--- config.mk ---
export PLATFORM = ihp-sg13g2
export DESIGN_NAME = serial_adder_n_flat
export DESIGN_NICKNAME = d
export VERILOG_FILES = /design/src/rtl/serial_adder_n_if.sv /design/src/rtl/serial_adder_n.sv /design/src/flat_wrapper.sv
export SDC_FILE = /design/constraint.sdc
export NUM_CORES = 1
export LEC_CHECK = 0
export BUFFER_PORTS_ARGS = -buffer_cell sg13g2_buf_2
export CAP_MARGIN = 20
export CORE_MARGIN = 25
export CORE_UTILIZATION = 35
export DETAILED_ROUTE_END_ITERATION = 12
export PLACE_DENSITY = 0.56
export SLEW_MARGIN = 10
export SYNTH_ARGS = -nofsm -noshare
export SYNTH_HDL_FRONTEND = slang
export SYNTH_SLANG_ARGS = --single-unit
--- constraint.sdc ---
create_clock -name clk -period 1.4 [get_ports clk]
set_input_delay 0.28 -clock clk [delete_from_list [all_inputs] [get_ports clk]]
set_output_delay 0.28 -clock clk [all_outputs]
set_load 0.005 [all_outputs]
--- src/rtl/serial_adder_n_if.sv ---
// Handshake and operand/result bundle for serial_adder_n.
// Defining SERIAL_ADDER_SUB_EN adds the sub request line.
interface serial_adder_n_if #(
    parameter int WIDTH = 8
);
    logic             start;
    logic [WIDTH-1:0] a;
    logic [WIDTH-1:0] b;
    logic             c_in;
`ifdef SERIAL_ADDER_SUB_EN
    logic             sub;
`endif
    logic             busy;
    logic             done;
    logic [WIDTH-1:0] sum;
    logic             c_out;
    logic             overflow;

    modport master (
`ifdef SERIAL_ADDER_SUB_EN
        output sub,
`endif
        output start, a, b, c_in,
        input  busy, done, sum, c_out, overflow
    );

    modport slave (
`ifdef SERIAL_ADDER_SUB_EN
        input  sub,
`endif
        input  start, a, b, c_in,
        output busy, done, sum, c_out, overflow
    );
endinterface

--- src/rtl/serial_adder_n.sv ---
// Multi-cycle ripple adder: one DIGIT-wide slice plus a carry flop, LSB digit first.
// Optional subtract mode enabled by defining SERIAL_ADDER_SUB_EN.
module serial_adder_n #(
    parameter int WIDTH = 8,
    parameter int DIGIT = 1
) (
    input  logic             clk,
    input  logic             rst_n,
    serial_adder_n_if.slave  bus
);
    localparam int NDIG  = WIDTH / DIGIT;
    localparam int CNT_W = (NDIG > 1) ? $clog2(NDIG) : 1;

    localparam logic [1:0] ST_IDLE = 2'd0;
    localparam logic [1:0] ST_RUN  = 2'd1;
    localparam logic [1:0] ST_DONE = 2'd2;

    logic [1:0]       state_reg;
    logic [WIDTH-1:0] a_reg;
    logic [WIDTH-1:0] b_reg;
    logic [WIDTH-1:0] sum_reg;
    logic             carry_reg;
    logic [CNT_W-1:0] cnt_reg;
    logic             c_out_reg;
    logic             ovf_reg;

    logic [DIGIT-1:0] dig_a;
    logic [DIGIT-1:0] dig_b;
    logic [DIGIT-1:0] dig_s;
    logic [DIGIT:0]   chain;
    logic [WIDTH-1:0] sum_next;
    logic [WIDTH-1:0] b_load;
    logic             carry_load;
    logic             last_digit;

    // Subtraction is folded into capture: store ~b and force the initial carry.
`ifdef SERIAL_ADDER_SUB_EN
    assign b_load     = bus.sub ? ~bus.b : bus.b;
    assign carry_load = bus.sub ? 1'b1   : bus.c_in;
`else
    assign b_load     = bus.b;
    assign carry_load = bus.c_in;
`endif

    assign last_digit = (cnt_reg == CNT_W'(NDIG - 1));

    always_comb begin
        dig_a = '0;
        dig_b = '0;
        for (int i = 0; i < NDIG; i++) begin
            if (cnt_reg == CNT_W'(i)) begin
                dig_a = a_reg[i*DIGIT +: DIGIT];
                dig_b = b_reg[i*DIGIT +: DIGIT];
            end
        end
    end

    // One DIGIT-wide ripple slice; chain[DIGIT-1] is the carry into the digit MSB.
    assign chain[0] = carry_reg;
    generate
        for (genvar gi = 0; gi < DIGIT; gi++) begin : g_slice
            assign dig_s[gi]     = dig_a[gi] ^ dig_b[gi] ^ chain[gi];
            assign chain[gi + 1] = (dig_a[gi] & dig_b[gi]) | (chain[gi] & (dig_a[gi] ^ dig_b[gi]));
        end
    endgenerate

    always_comb begin
        sum_next = sum_reg;
        for (int i = 0; i < NDIG; i++) begin
            if (cnt_reg == CNT_W'(i)) begin
                sum_next[i*DIGIT +: DIGIT] = dig_s;
            end
        end
    end

    always_ff @(posedge clk or negedge rst_n) begin
        if (!rst_n) begin
            state_reg <= ST_IDLE;
            a_reg     <= '0;
            b_reg     <= '0;
            sum_reg   <= '0;
            carry_reg <= 1'b0;
            cnt_reg   <= '0;
            c_out_reg <= 1'b0;
            ovf_reg   <= 1'b0;
        end else begin
            case (state_reg)
                ST_IDLE, ST_DONE: begin
                    if (bus.start) begin
                        a_reg     <= bus.a;
                        b_reg     <= b_load;
                        carry_reg <= carry_load;
                        cnt_reg   <= '0;
                        sum_reg   <= '0;
                        c_out_reg <= 1'b0;
                        ovf_reg   <= 1'b0;
                        state_reg <= ST_RUN;
                    end
                end
                ST_RUN: begin
                    sum_reg   <= sum_next;
                    carry_reg <= chain[DIGIT];
                    if (last_digit) begin
                        c_out_reg <= chain[DIGIT];
                        ovf_reg   <= chain[DIGIT] ^ chain[DIGIT-1];
                        state_reg <= ST_DONE;
                    end else begin
                        cnt_reg <= cnt_reg + CNT_W'(1);
                    end
                end
                default: state_reg <= ST_IDLE;
            endcase
        end
    end

    assign bus.busy     = (state_reg == ST_RUN);
    assign bus.done     = (state_reg == ST_DONE);
    assign bus.sum      = sum_reg;
    assign bus.c_out    = c_out_reg;
    assign bus.overflow = ovf_reg;
endmodule

--- src/flat_wrapper.sv ---
// flat-port wrapper written by rule: the top's interface ports become plain ports
module serial_adder_n_flat 
#(
    parameter int WIDTH = 8,
    parameter int DIGIT = 1
)
  (clk, rst_n, bus_start, bus_a, bus_b, bus_c_in, bus_busy, bus_done, bus_sum, bus_c_out, bus_overflow);
  serial_adder_n_if #(.WIDTH(WIDTH)) bus_i ();
  input  logic clk;
  input  logic rst_n;
  input wire logic [$bits(bus_i.start)-1:0] bus_start;
  input wire logic [$bits(bus_i.a)-1:0] bus_a;
  input wire logic [$bits(bus_i.b)-1:0] bus_b;
  input wire logic [$bits(bus_i.c_in)-1:0] bus_c_in;
  output wire logic [$bits(bus_i.busy)-1:0] bus_busy;
  output wire logic [$bits(bus_i.done)-1:0] bus_done;
  output wire logic [$bits(bus_i.sum)-1:0] bus_sum;
  output wire logic [$bits(bus_i.c_out)-1:0] bus_c_out;
  output wire logic [$bits(bus_i.overflow)-1:0] bus_overflow;
  assign bus_i.start = bus_start;
  assign bus_i.a = bus_a;
  assign bus_i.b = bus_b;
  assign bus_i.c_in = bus_c_in;
  assign bus_busy = bus_i.busy;
  assign bus_done = bus_i.done;
  assign bus_sum = bus_i.sum;
  assign bus_c_out = bus_i.c_out;
  assign bus_overflow = bus_i.overflow;
  serial_adder_n #(.WIDTH(WIDTH), .DIGIT(DIGIT)) u_core (.clk(clk), .rst_n(rst_n), .bus(bus_i));
endmodule
# After elaboration in Yosys (flattened, before gate mapping)

Cells that the tools add are included.

Equal/unequal tests: 19
Mux-type cells: 39
Bitwise gates (word level): 6
Reduce and logical (&&, ||, !) cells: 16
Add/subtract/negate cells: 1

Operators by type and width:

| kind                | count |
|---|---|
| $mux 1              | 28 |
| $reduce_and 3->1    | 9 |
| $ne 2x1->1 const B  | 8 |
| $pmux 8 s2          | 1 |
| $eq 3x3->1 const B  | 4 |
| $mux 8              | 1 |
| $eq 3x2->1 const B  | 2 |
| $mux 3              | 2 |
| $pmux 1 s2          | 3 |
| $pmux 3 s2          | 1 |
| $reduce_and 2->1    | 3 |
| $mux 2              | 2 |
| $ne 2x2->1 const B  | 2 |
| $pmux 2 s2          | 1 |
| $add 3x1->3 const B | 1 |
| $eq 3x1->1 const B  | 1 |
| $logic_not 3->1     | 1 |
| $xor 1x1->1         | 3 |
| $and 1x1->1         | 2 |
| $eq 2x1->1 const B  | 1 |
| $eq 2x2->1 const B  | 1 |
| $logic_not 2->1     | 1 |
| $reduce_bool 2->1   | 1 |
| $reduce_or 2->1     | 1 |
| $or 1x1->1          | 1 |

Logic and storage cells: 96
Flip-flop bits (word level): 32
Bits of input ports: 20

# Depth between registers and ports, before layout

Gate-level depths: netlist of the first run.

Depth after elaboration: 15
Gate-level depth with buffers: 10

# Worst setup path before layout of the first run

No wires, ideal clock.

Path type: reg-to-reg
Start point: register u_core.cnt_reg[1]
End point: register u_core.sum_reg[7] (netlist: u_core.bus.sum[7])
Data arrival time: 1.265 ns
Setup slack: 0.009 ns
Required time: 1.274 ns
Cell stages (with the launch flop): 9
Cell sequence: dfrbpq_1 -> buf_4 -> mux2_1 -> mux2_1 -> a221oi_1 -> xnor2_1 -> buf_8 -> or3_1 -> nand3_1

Longest elaborated chain between the ends: 13
Elaborated cells on any way between the ends: 30
Those cells by class: eq/ne (8); mux (18); bitwise (2); reduce/logical (2)

Ends and longest elaborated chain:

| element                   | RTL line              | text |
|---|---|---|
| from (decl)               | serial_adder_n.sv:23  | `logic [CNT_W-1:0] cnt_reg;` |
| from (signal assigned)    | serial_adder_n.sv:108 | `cnt_reg <= cnt_reg + CNT_W'(1);` |
| $logic_not 3->1           | serial_adder_n.sv:51  | `if (cnt_reg == CNT_W'(i)) begin` |
| $mux 1 (8 in series)      | serial_adder_n.sv:51  |  |
| $xor 1x1->1 (2 in series) | serial_adder_n.sv:62  | `assign dig_s[gi] = dig_a[gi] ^ dig_b[gi] ^ chain[gi];` |
| $mux 1                    | serial_adder_n.sv:70  | `if (cnt_reg == CNT_W'(i)) begin` |
| $pmux 8 s2                | serial_adder_n.sv:87  | `case (state_reg)` |
| to (signal assigned)      | serial_adder_n.sv:101 | `sum_reg <= sum_next;` |
| to (decl)                 | serial_adder_n.sv:21  | `logic [WIDTH-1:0] sum_reg;` |

Parallel ways exist; a longest one is shown, timed or not. The select of a mux whose other input is x is not followed.
A chain may end at the register's enable or synchronous reset.

# Final worst setup path of the first run

Start point: register u_core.cnt_reg[2]
End point: register u_core.sum_reg[4] (netlist: u_core.bus.sum[4])

Same word-level chain as after synthesis.

==> results of run 1 <==
==> through the flow <==
| step | hold slack (ns) | total power, mW | util (%) | setup WS [ns] | instances |
|---|---|---|---|---|---|
| 6_report | 0.243 | 4.04 | 42.1 | 0.0552 | 213 |
| 5_1_grt | 0.218 | 4.32 | 42.1 | -0.0348 | 213 |
| 4_1_cts | 0.232 | 3.99 | 41.8 | 0.00699 | 212 |
| 3_5_place_dp | 0.282 | 3.55 | 40.2 | 0.0191 | 203 |
| 3_3_place_gp | 0.278 | 3.51 | 40.2 | 0.0673 | 203 |
| 2_1_floorplan | 0.272 | 3.19 | - | 0.00883 | 159 |
==> power breakdown <==
part	total, mW	switching, mW	internal, mW
Clock	0.437	0.203	0.234
Sequential	1.95	0.151	1.80
Combinational	1.66	0.747	0.911
==> how the worst max path moves through the flow <==
stage                                 start                end  slack (ns)  cells past startpoint
after floorplan           u_core.cnt_reg[1]  u_core.bus.sum[7]       0.009                      8
after global placement    u_core.cnt_reg[1]  u_core.bus.sum[4]        0.07                      8
after detailed placement  u_core.cnt_reg[2]  u_core.bus.sum[7]        0.02                      7
after CTS                 u_core.cnt_reg[2]  u_core.bus.sum[7]       0.007                      7
after global routing      u_core.cnt_reg[2]  u_core.bus.sum[4]       -0.03                      9
final                     u_core.cnt_reg[2]  u_core.bus.sum[4]        0.06                      8
==> layout make-up <==
class                           instances  area, sq um
Sequential cell                        32         1570
Multi-Input combinational cell        111         1320
Timing Repair Buffer                   58          504
Clock buffer                            9          131
Fill cell                             538         4870
Inverter                                3         16.3
==> critical path: stages (launching register included) <==
cell	delay (ns)
dfrbpq_1	0.19
mux2_1	0.16
mux2_1	0.12
a221oi_1	0.23
xnor2_1	0.14
buf_2	0.11
buf_2	0.10
nand3_1	0.09
nand3_1	0.07
==> kinds of logic (layout without fill, tap and decap cells) <==
kind of cell           after synthesis  after routing  share of synthesized area [%]
AO/OA/AOI/OAI                       11             11                           3.77
AND/OR/NAND/NOR                     68             68                           20.7
flip-flops                          32             32                           51.6
XOR/XNOR                             2              2                          0.956
multiplexers                        30             30                           17.9
buffers and inverters               16             70                           4.96
==> metal layers <==
metal / vias up / global-route usage, % / share of wire, %
Metal2: 544 / 10.9 / 57
Metal5: - / 0 / 0
Metal3: 18 / 5.89 / 41
Metal4: 0 / 0 / 1.8
Metal1: 688 / - / -
==> what timing repair did <==
action                                  in CTS  in global routing
setup buffers                                0                  1
endpoints found under the setup margin       0                 11
resized for setup                            0                  6
==> synthesized netlist by cell type, types with 2 or more instances <==
| cell type | number | area [sq um] |
|---|---|---|
| a221oi_1 | 2 | 29.0 |
| buf_1 | 10 | 72.6 |
| nand3b_1 | 5 | 63.5 |
| nand2b_1 | 7 | 63.5 |
| mux2_1 | 30 | 544 |
| dfrbpq_1 | 32 | 1570 |
| o21ai_1 | 7 | 63.5 |
| nand3_1 | 19 | 172 |
| buf_8 | 2 | 47.2 |
| and2_1 | 5 | 45.4 |
| nand4_1 | 3 | 32.7 |
| xnor2_1 | 2 | 29.0 |
| inv_1 | 3 | 16.3 |
| nor2b_1 | 13 | 118 |
| nor2_1 | 4 | 29.0 |
| nand2_1 | 7 | 50.8 |
==> results by group, run 1 <==
Die
  • Initial Utilization: 36.1%
  • Die width: 143 microns
  • Core Rows: 24
  • DIE HEIGHT: 143 microns
  • N_taps: 0
  • Core Box Area: 8400 sq um
  • Die area: 20500 sq um
  • I/O pin cnt: 32

Logic synthesis
  • Post-synthesis cell type count: 24
  • Ys flop type: dfrbpq_1
  • Yosys warnings: 1
  • Register bit total from synthesis: 32
  • Avg Inst Size Synth: 19.1 sq um
  • Mapped cell area: 3040 sq um
  • Seq/Total Area, Yosys: 51.6%
  • Post-Syn Nets: 179
  • Gate count of the mapped netlist: 159

STA
  • Max frequency: 0.744 GHz
  • Final hold viol count: 0
  • Slew Viols, Final: 0
  • Fin crit share: 96.1%
  • Rel. slew slack: 86.2%
  • Post-route setup TNS: 0 ns
  • Final setup vio count: 0
  • Final Critical Period: 1.34 ns
  • Worst Clk Skew: 0.00428 ns
  • Worst Tran Pin Value: 0.346 ns
  • RSZ-0062 raised after global routing: true
  • Max-fanout violation count: 0

Route
  • Metal2 wire length: 3150 microns
  • Final wirelength: 5500 microns
  • Post-route DRC: 0
  • Metal4 WL: 100 microns
  • Antenna Nets Post-Route: 0
  • Drt first-iter violations: 80
  • DR WL/cell: 25.8 microns
  • Via/cell ratio: 5.87
  • Routed Metal3 length: 2250 microns
  • Via Count: 1250
  • TritonRoute pass-1 iters: 4

Clock tree
  • CTS Buf Count: 9
  • H-tree depth: 3
  • CTS Buffer Depth: 2
  • Reg clk slew, reported paths: 0.04 ns
  • Clk root buf: buf_4
  • Worst skew pair latency: 0.22 ns
  • CTS tree: done
  • Sink Count: 32
  • Hold buffers post-CTS: 0

Global routing
  • Largest net degree at the start of global routing: 9
  • Vias in the first global route: 1356
  • GRT Resource Usage Total: 4.04%
  • First-pass GRT wire length: 8670 microns
  • Overflow after GRT: 0
  • Initial antenna violation count: 0

Setup path
  • FF-to-FF path depth: 8
  • Worst EP arrival: 1.45 ns
  • Register-to-Register Setup Slack: 0.06 ns
  • Crit Path Max Fanout: 5
  • Startpoint types: flip-flop
  • R2r startpoint: u_core.cnt_reg[2]
  • Critical Path RT: 1.50 ns
  • Critical Path End Type: flip-flop
  • R2r endpoint: u_core.bus.sum[4]
  • Worst Path Class, Setup: flip-flop to flip-flop

Min path
  • Type of the worst min-delay path: input pin to flip-flop
  • Worst Hold Depth: 2
  • Hold Path End: u_core.b_reg[3]
  • Hold Path Origin: bus_b[3]

Place
  • Post-DP Area: 3380 sq um
  • GPL Wtd Cong: 0.461
  • I/O Buffers: 31
  • Post-DP HPWL: 4440 microns

Power
  • VDD IR max: 5.52 mV
  • P per Cell Area: 1140 nW/um^2
  • Leak: 320 nW

Flow run
  • Max-Cap Viols: 0

Layout
  • Design area: 3540 sq um
  • # nets final: 235
  • Most common cell after layout, fill and taps aside: buf_2
  • Commonest non-fill, non-tap cells in the layout: buf_2, dfrbpq_1, mux2_1
  • Area Growth Syn to Fin: 16.6%
  • Share of cells above drive strength 1: 23.5%
  • Antenna diodes: 0

Status
  • Status: completed
Power figures use the tool's default switching activity.
==> inputs of run 2 (changes only) <==
--- a/config.mk
+++ b/config.mk
@@ -8,9 +8,9 @@
 export BUFFER_PORTS_ARGS = -buffer_cell sg13g2_buf_2
 export CAP_MARGIN = 20
 export CORE_MARGIN = 25
-export CORE_UTILIZATION = 35
+export CORE_UTILIZATION = 30
 export DETAILED_ROUTE_END_ITERATION = 12
-export PLACE_DENSITY = 0.56
+export PLACE_DENSITY = 0.49
 export SLEW_MARGIN = 10
 export SYNTH_ARGS = -nofsm -noshare
 export SYNTH_HDL_FRONTEND = slang
==> results by group, run 2 (same netlist as run 1, synthesis figures left out) <==
Power
  • Comb power frac: 43.5%
  • Power Internal: 3.07 mW
  • Flop pwr share: 46.1%
  • Leak: 404 nW
  • Psw: 1.16 mW
  • Power Total: 4.23 mW
  • P per Cell Area: 1170 nW/um^2
  • Clk pwr share: 10.4%
  • VDD IR max: 12.7 mV
  • Sw Ratio: 27.4%

STA
  • Worst Tran Pin Value: 0.278 ns
  • Fin crit share: 96.0%
  • Rel. slew slack: 88.9%
  • Slew Viols, Final: 0
  • Worst Clk Skew: 0.00415 ns
  • Final setup vio count: 0
  • Max-fanout violation count: 0
  • Final Critical Period: 1.34 ns
  • Hold WS: 0.244 ns
  • RSZ-0062 raised after global routing: true
  • Max frequency: 0.744 GHz
  • Final hold viol count: 0

Die
  • N_taps: 0
  • Core Box Area: 9810 sq um
  • I/O pin cnt: 32
  • Die width: 151 microns
  • DIE HEIGHT: 151 microns
  • Initial Utilization: 30.9%
  • Core Rows: 26
  • Die area: 22700 sq um

Clock tree
  • Clk root buf: buf_4
  • Sink Count: 32
  • Reg clk slew, reported paths: 0.04 ns
  • CTS tree: done
  • Hold buffers post-CTS: 0
  • CTS Buffer Depth: 2
  • CTS Buf Count: 9
  • H-tree depth: 3
  • Worst skew pair latency: 0.23 ns

Place
  • Post-DP HPWL: 4750 microns
  • Cell total after placement: 203
  • GPL Wtd Cong: 0.480
  • I/O Buffers: 31

Global routing
  • GRT Resource Usage Total: 3.84%
  • Overflow after GRT: 0
  • First-pass GRT wire length: 9170 microns
  • Vias in the first global route: 1386
  • Largest net degree at the start of global routing: 9
  • Initial antenna violation count: 0

Setup path
  • Slowest Stage Delay on Critical Path: 0.21 ns
  • Worst EP arrival: 1.45 ns
  • Most frequent CP cell: mux2_1
  • Crit Path Max Fanout: 4
  • Worst Path Class, Setup: flip-flop to flip-flop
  • Crit-path cells: mux2_1 > mux2_1 > a221oi_1 > xnor2_1 > buf_2 > buf_1 > mux2_1 > nand2_1
  • Critical Path End Type: flip-flop
  • Critical Path Slowest Stage Cell: a221oi_1
  • Startpoint types: flip-flop
  • Critical Path RT: 1.51 ns

Route
  • Via Count: 1309
  • Final wirelength: 5980 microns
  • TritonRoute pass-1 iters: 4
  • Post-route DRC: 0
  • Drt first-iter violations: 57
  • Via/cell ratio: 6.03
  • DR WL/cell: 27.6 microns
  • Antenna Nets Post-Route: 0

Layout
  • Most common cell after layout, fill and taps aside: buf_2
  • Antenna diodes: 0
  • # fillers: 637
  • Post-route insts no fill: 217
  • Sequential Area: 1570 sq um
  • Fin util: 36.9%
  • Area Growth Syn to Fin: 19.4%
  • # nets final: 239
  • Commonest non-fill, non-tap cells in the layout: buf_2, mux2_1, dfrbpq_1
  • Share of cells above drive strength 1: 24.0%
  • Footprint of the multi-input gates: 1320 sq um

Status
  • Status: completed

Flow run
  • Max-Cap Viols: 0

Min path
  • Type of the worst min-delay path: input pin to flip-flop
## run 2: cell types whose count changed in the layout (fill, tap and decap cells not counted), sizes merged
cell  delta
buf      +4
## run 2: worst max-delay path, delay by kind of cell, from the launching register on
family          cells  cell delay, ns
mux                 3            0.44
buf+inv             2            0.21
flops               1            0.19
compound gates      1            0.21
simple gates        1            0.03
xor+xnor            1            0.15
## run 2: layout make-up
type / count / share of cell area, %
clock buffers: 9 / 3.61
flip-flops and latches: 32 / 43.4
repair buffers: 62 / 16.2
inverters: 3 / 0.451
multi-input cells: 111 / 36.4
## run 2: power by group through the flow
stage | clock network, mW | registers (mW) | logic (mW)
final | 0.441 | 1.95 | 1.84
after global routing | 0.497 | 1.99 | 2.02
after CTS | 0.456 | 1.96 | 1.76
after detailed placement | 0 | 1.97 | 1.67
after global placement | 0 | 1.96 | 1.63
after floorplan | 0 | 1.90 | 1.29
## run 2: repair_timing
item                       4_1_cts  5_1_grt
resized for setup                1        6
pin swaps                        2        7
setup buffers                    5        2
setup endpoints to repair        3        8
## run 2: path summary, 6_finish.rpt
path | startpoint | endpoint | slack [ns] | depth (start not counted)
worst min register to register | u_core.bus.c_out | u_core.bus.c_out | 0.29 | 2
max in group asynchronous | rst_n | u_core.bus.sum[6] | 0.72 | 3
worst max-delay path | u_core.cnt_reg[2] | u_core.bus.sum[3] | 0.06 | 8
worst min-delay path | bus_a[5] | u_core.a_reg[5] | 0.24 | 2
worst max register to register | u_core.cnt_reg[2] | u_core.bus.sum[3] | 0.06 | 8
min in group asynchronous | rst_n | u_core.state_reg[1] | 0.28 | 1
## run 2: per-layer routing
layer   routed length, microns  global-route usage (%)
Metal5                       0                       0
Metal2                    3350                    9.89
Metal3                    2480                    5.81
Metal4                     157                   0.165
## run 2: stage by stage
stage	setup TNS [ns]	setup slack, ns	area, sq um
after floorplan	0	0.00883	3040
after global placement	0	0.0326	3430
after detailed placement	-0.144	-0.0732	3430
after CTS	0	0.00606	3600
after global routing	-0.187	-0.0507	3620
final	0	0.0557	3620
==> inputs of run 3 (changes only) <==
--- a/config.mk
+++ b/config.mk
@@ -10,7 +10,7 @@
 export CORE_MARGIN = 25
 export CORE_UTILIZATION = 30
 export DETAILED_ROUTE_END_ITERATION = 12
-export PLACE_DENSITY = 0.49
+export PLACE_DENSITY = 0.61
 export SLEW_MARGIN = 10
 export SYNTH_ARGS = -nofsm -noshare
 export SYNTH_HDL_FRONTEND = slang
==> results by group, run 3 (same netlist as run 1, synthesis figures left out) <==
Status
  • Status: completed

Setup path
  • CP Capture Point: u_core.bus.sum[0]
  • FF-to-FF path depth: 9
  • Startpoint types: flip-flop
  • Register-to-Register Setup Slack: 0.09 ns
  • Critical path startpoint: u_core.cnt_reg[2]
  • R2r endpoint: u_core.bus.sum[0]
  • Worst EP arrival: 1.41 ns
  • R2r startpoint: u_core.cnt_reg[2]
  • Crit Path Max Fanout: 5
  • Critical Path End Type: flip-flop
  • Critical Path RT: 1.50 ns
  • Worst Path Class, Setup: flip-flop to flip-flop

Route
  • Via/cell ratio: 5.61
  • Drt first-iter violations: 39
  • Routed Metal3 length: 2550 microns
  • DR WL/cell: 25.0 microns
  • Via Count: 1240
  • Metal2 wire length: 2910 microns
  • Antenna Nets Post-Route: 0
  • Final wirelength: 5530 microns
  • TritonRoute pass-1 iters: 4
  • Metal4 WL: 70 microns
  • Highest routed metal layer: Metal4
  • Post-route DRC: 0

STA
  • Final Critical Period: 1.31 ns
  • Final worst slack: 0.0890 ns
  • Slew Viols, Final: 0
  • Max-fanout violation count: 0
  • Worst Tran Pin Value: 0.260 ns
  • Rel. slew slack: 89.6%
  • Final setup vio count: 0
  • Fin crit share: 93.6%
  • Final hold viol count: 0
  • Max frequency: 0.763 GHz
  • Worst Clk Skew: 0.00591 ns

Die
  • Initial Utilization: 30.9%
  • Core Rows: 26
  • Die width: 151 microns
  • Core Box Area: 9810 sq um
  • DIE HEIGHT: 151 microns
  • N_taps: 0
  • Die area: 22700 sq um
  • I/O pin cnt: 32

Place
  • Post-DP HPWL: 4310 microns
  • GPL Wtd Cong: 0.459
  • Post-DP Area: 3400 sq um
  • I/O Buffers: 31
  • Place WS: -0.00382 ns

Flow run
  • Max-Cap Viols: 0

Clock tree
  • Sink Count: 32
  • Reg clk slew, reported paths: 0.04 ns
  • H-tree depth: 3
  • Clk root buf: buf_4
  • CTS tree: done
  • Worst skew pair latency: 0.23 ns
  • CTS Buf Count: 9
  • CTS Buffer Depth: 2

Layout
  • Area Growth Syn to Fin: 19.1%
  • Share of cells above drive strength 1: 23.5%
  • # nets final: 243
  • Antenna diodes: 0
  • Commonest non-fill, non-tap cells in the layout: buf_2, mux2_1, dfrbpq_1
  • Design area: 3620 sq um
  • Most common cell after layout, fill and taps aside: buf_2
  • # fillers: 638

Power
  • P per Cell Area: 1150 nW/um^2
  • VDD IR max: 8.20 mV
  • Leak: 404 nW

Global routing
  • Largest net degree at the start of global routing: 9
  • First-pass GRT wire length: 8630 microns
  • Overflow after GRT: 0
  • Vias in the first global route: 1376
  • GRT Resource Usage Total: 3.62%
  • Initial antenna violation count: 0

Min path
  • Type of the worst min-delay path: input pin to flip-flop
==> run 3: cell count changes in the layout (fill, tap and decap cells not counted), sizes merged <==
cell / before / now
buf: 71 / 75
==> run 3: worst min-delay path by stage <==
stage                 startpoint                 to  slack (ns)  depth (start not counted)
2_1_floorplan  u_core.bus.sum[3]  u_core.bus.sum[3]        0.27                          2
3_3_place_gp    u_core.bus.c_out   u_core.bus.c_out        0.28                          2
3_5_place_dp    u_core.bus.c_out   u_core.bus.c_out        0.28                          2
4_1_cts                 bus_a[3]    u_core.a_reg[3]        0.23                          2
5_1_grt                 bus_a[2]    u_core.a_reg[2]        0.21                          2
6_report                bus_a[2]    u_core.a_reg[2]        0.24                          2
==> run 3: worst max-delay path, stage by stage, from the launching register on <==
cell and delay (ns):
dfrbpq_2 0.19, mux2_1 0.15, mux2_1 0.12, a221oi_1 0.15, buf_2 0.12, xnor2_1 0.10
buf_2 0.12, buf_1 0.08, nand2b_1 0.07, nand3_1 0.08
==> run 3: layout make-up <==
cell class | count | area, sq um | share of cell area (%)
flip-flops and latches | 32 | 1570 | 43.5
multi-input cells | 111 | 1320 | 36.5
repair buffers | 66 | 577 | 16.0
clock buffers | 9 | 131 | 3.61
inverters | 3 | 16.3 | 0.452
==> run 3: routing by layer <==
| metal | vias up | global-route usage [%] |
|---|---|---|
| Metal1 | 706 | - |
| Metal4 | 0 | 0 |
| Metal3 | 8 | 6.00 |
| Metal5 | - | 0 |
| Metal2 | 526 | 8.82 |
==> run 3: repair_timing <==
| item | 4_1_cts | 5_1_grt |
|---|---|---|
| hold buffers | 0 | 0 |
| gates resized for setup | 1 | 8 |
| setup endpoints to repair | 3 | 11 |
| pin swaps | 1 | 7 |
| setup buffers | 3 | 6 |
==> run 3: report_power, final <==
part	switching, mW	internal (mW)
sequential	0.149	1.80
combinational	0.750	1.00
clock	0.208	0.234
total	1.11	3.04
==> run 3: per-stage QoR <==
step                      setup TNS, ns  util (%)  total power, mW  instances  hold slack (ns)
after floorplan                       0         -             3.19        159            0.272
after global placement                0      34.6             3.53        205            0.282
after detailed placement       -0.00453      34.6             3.55        205            0.281
after CTS                             0      36.2             4.05        217            0.232
after global routing           -0.00167      36.9             4.44        221            0.213
final                                 0      36.9             4.14        221            0.244
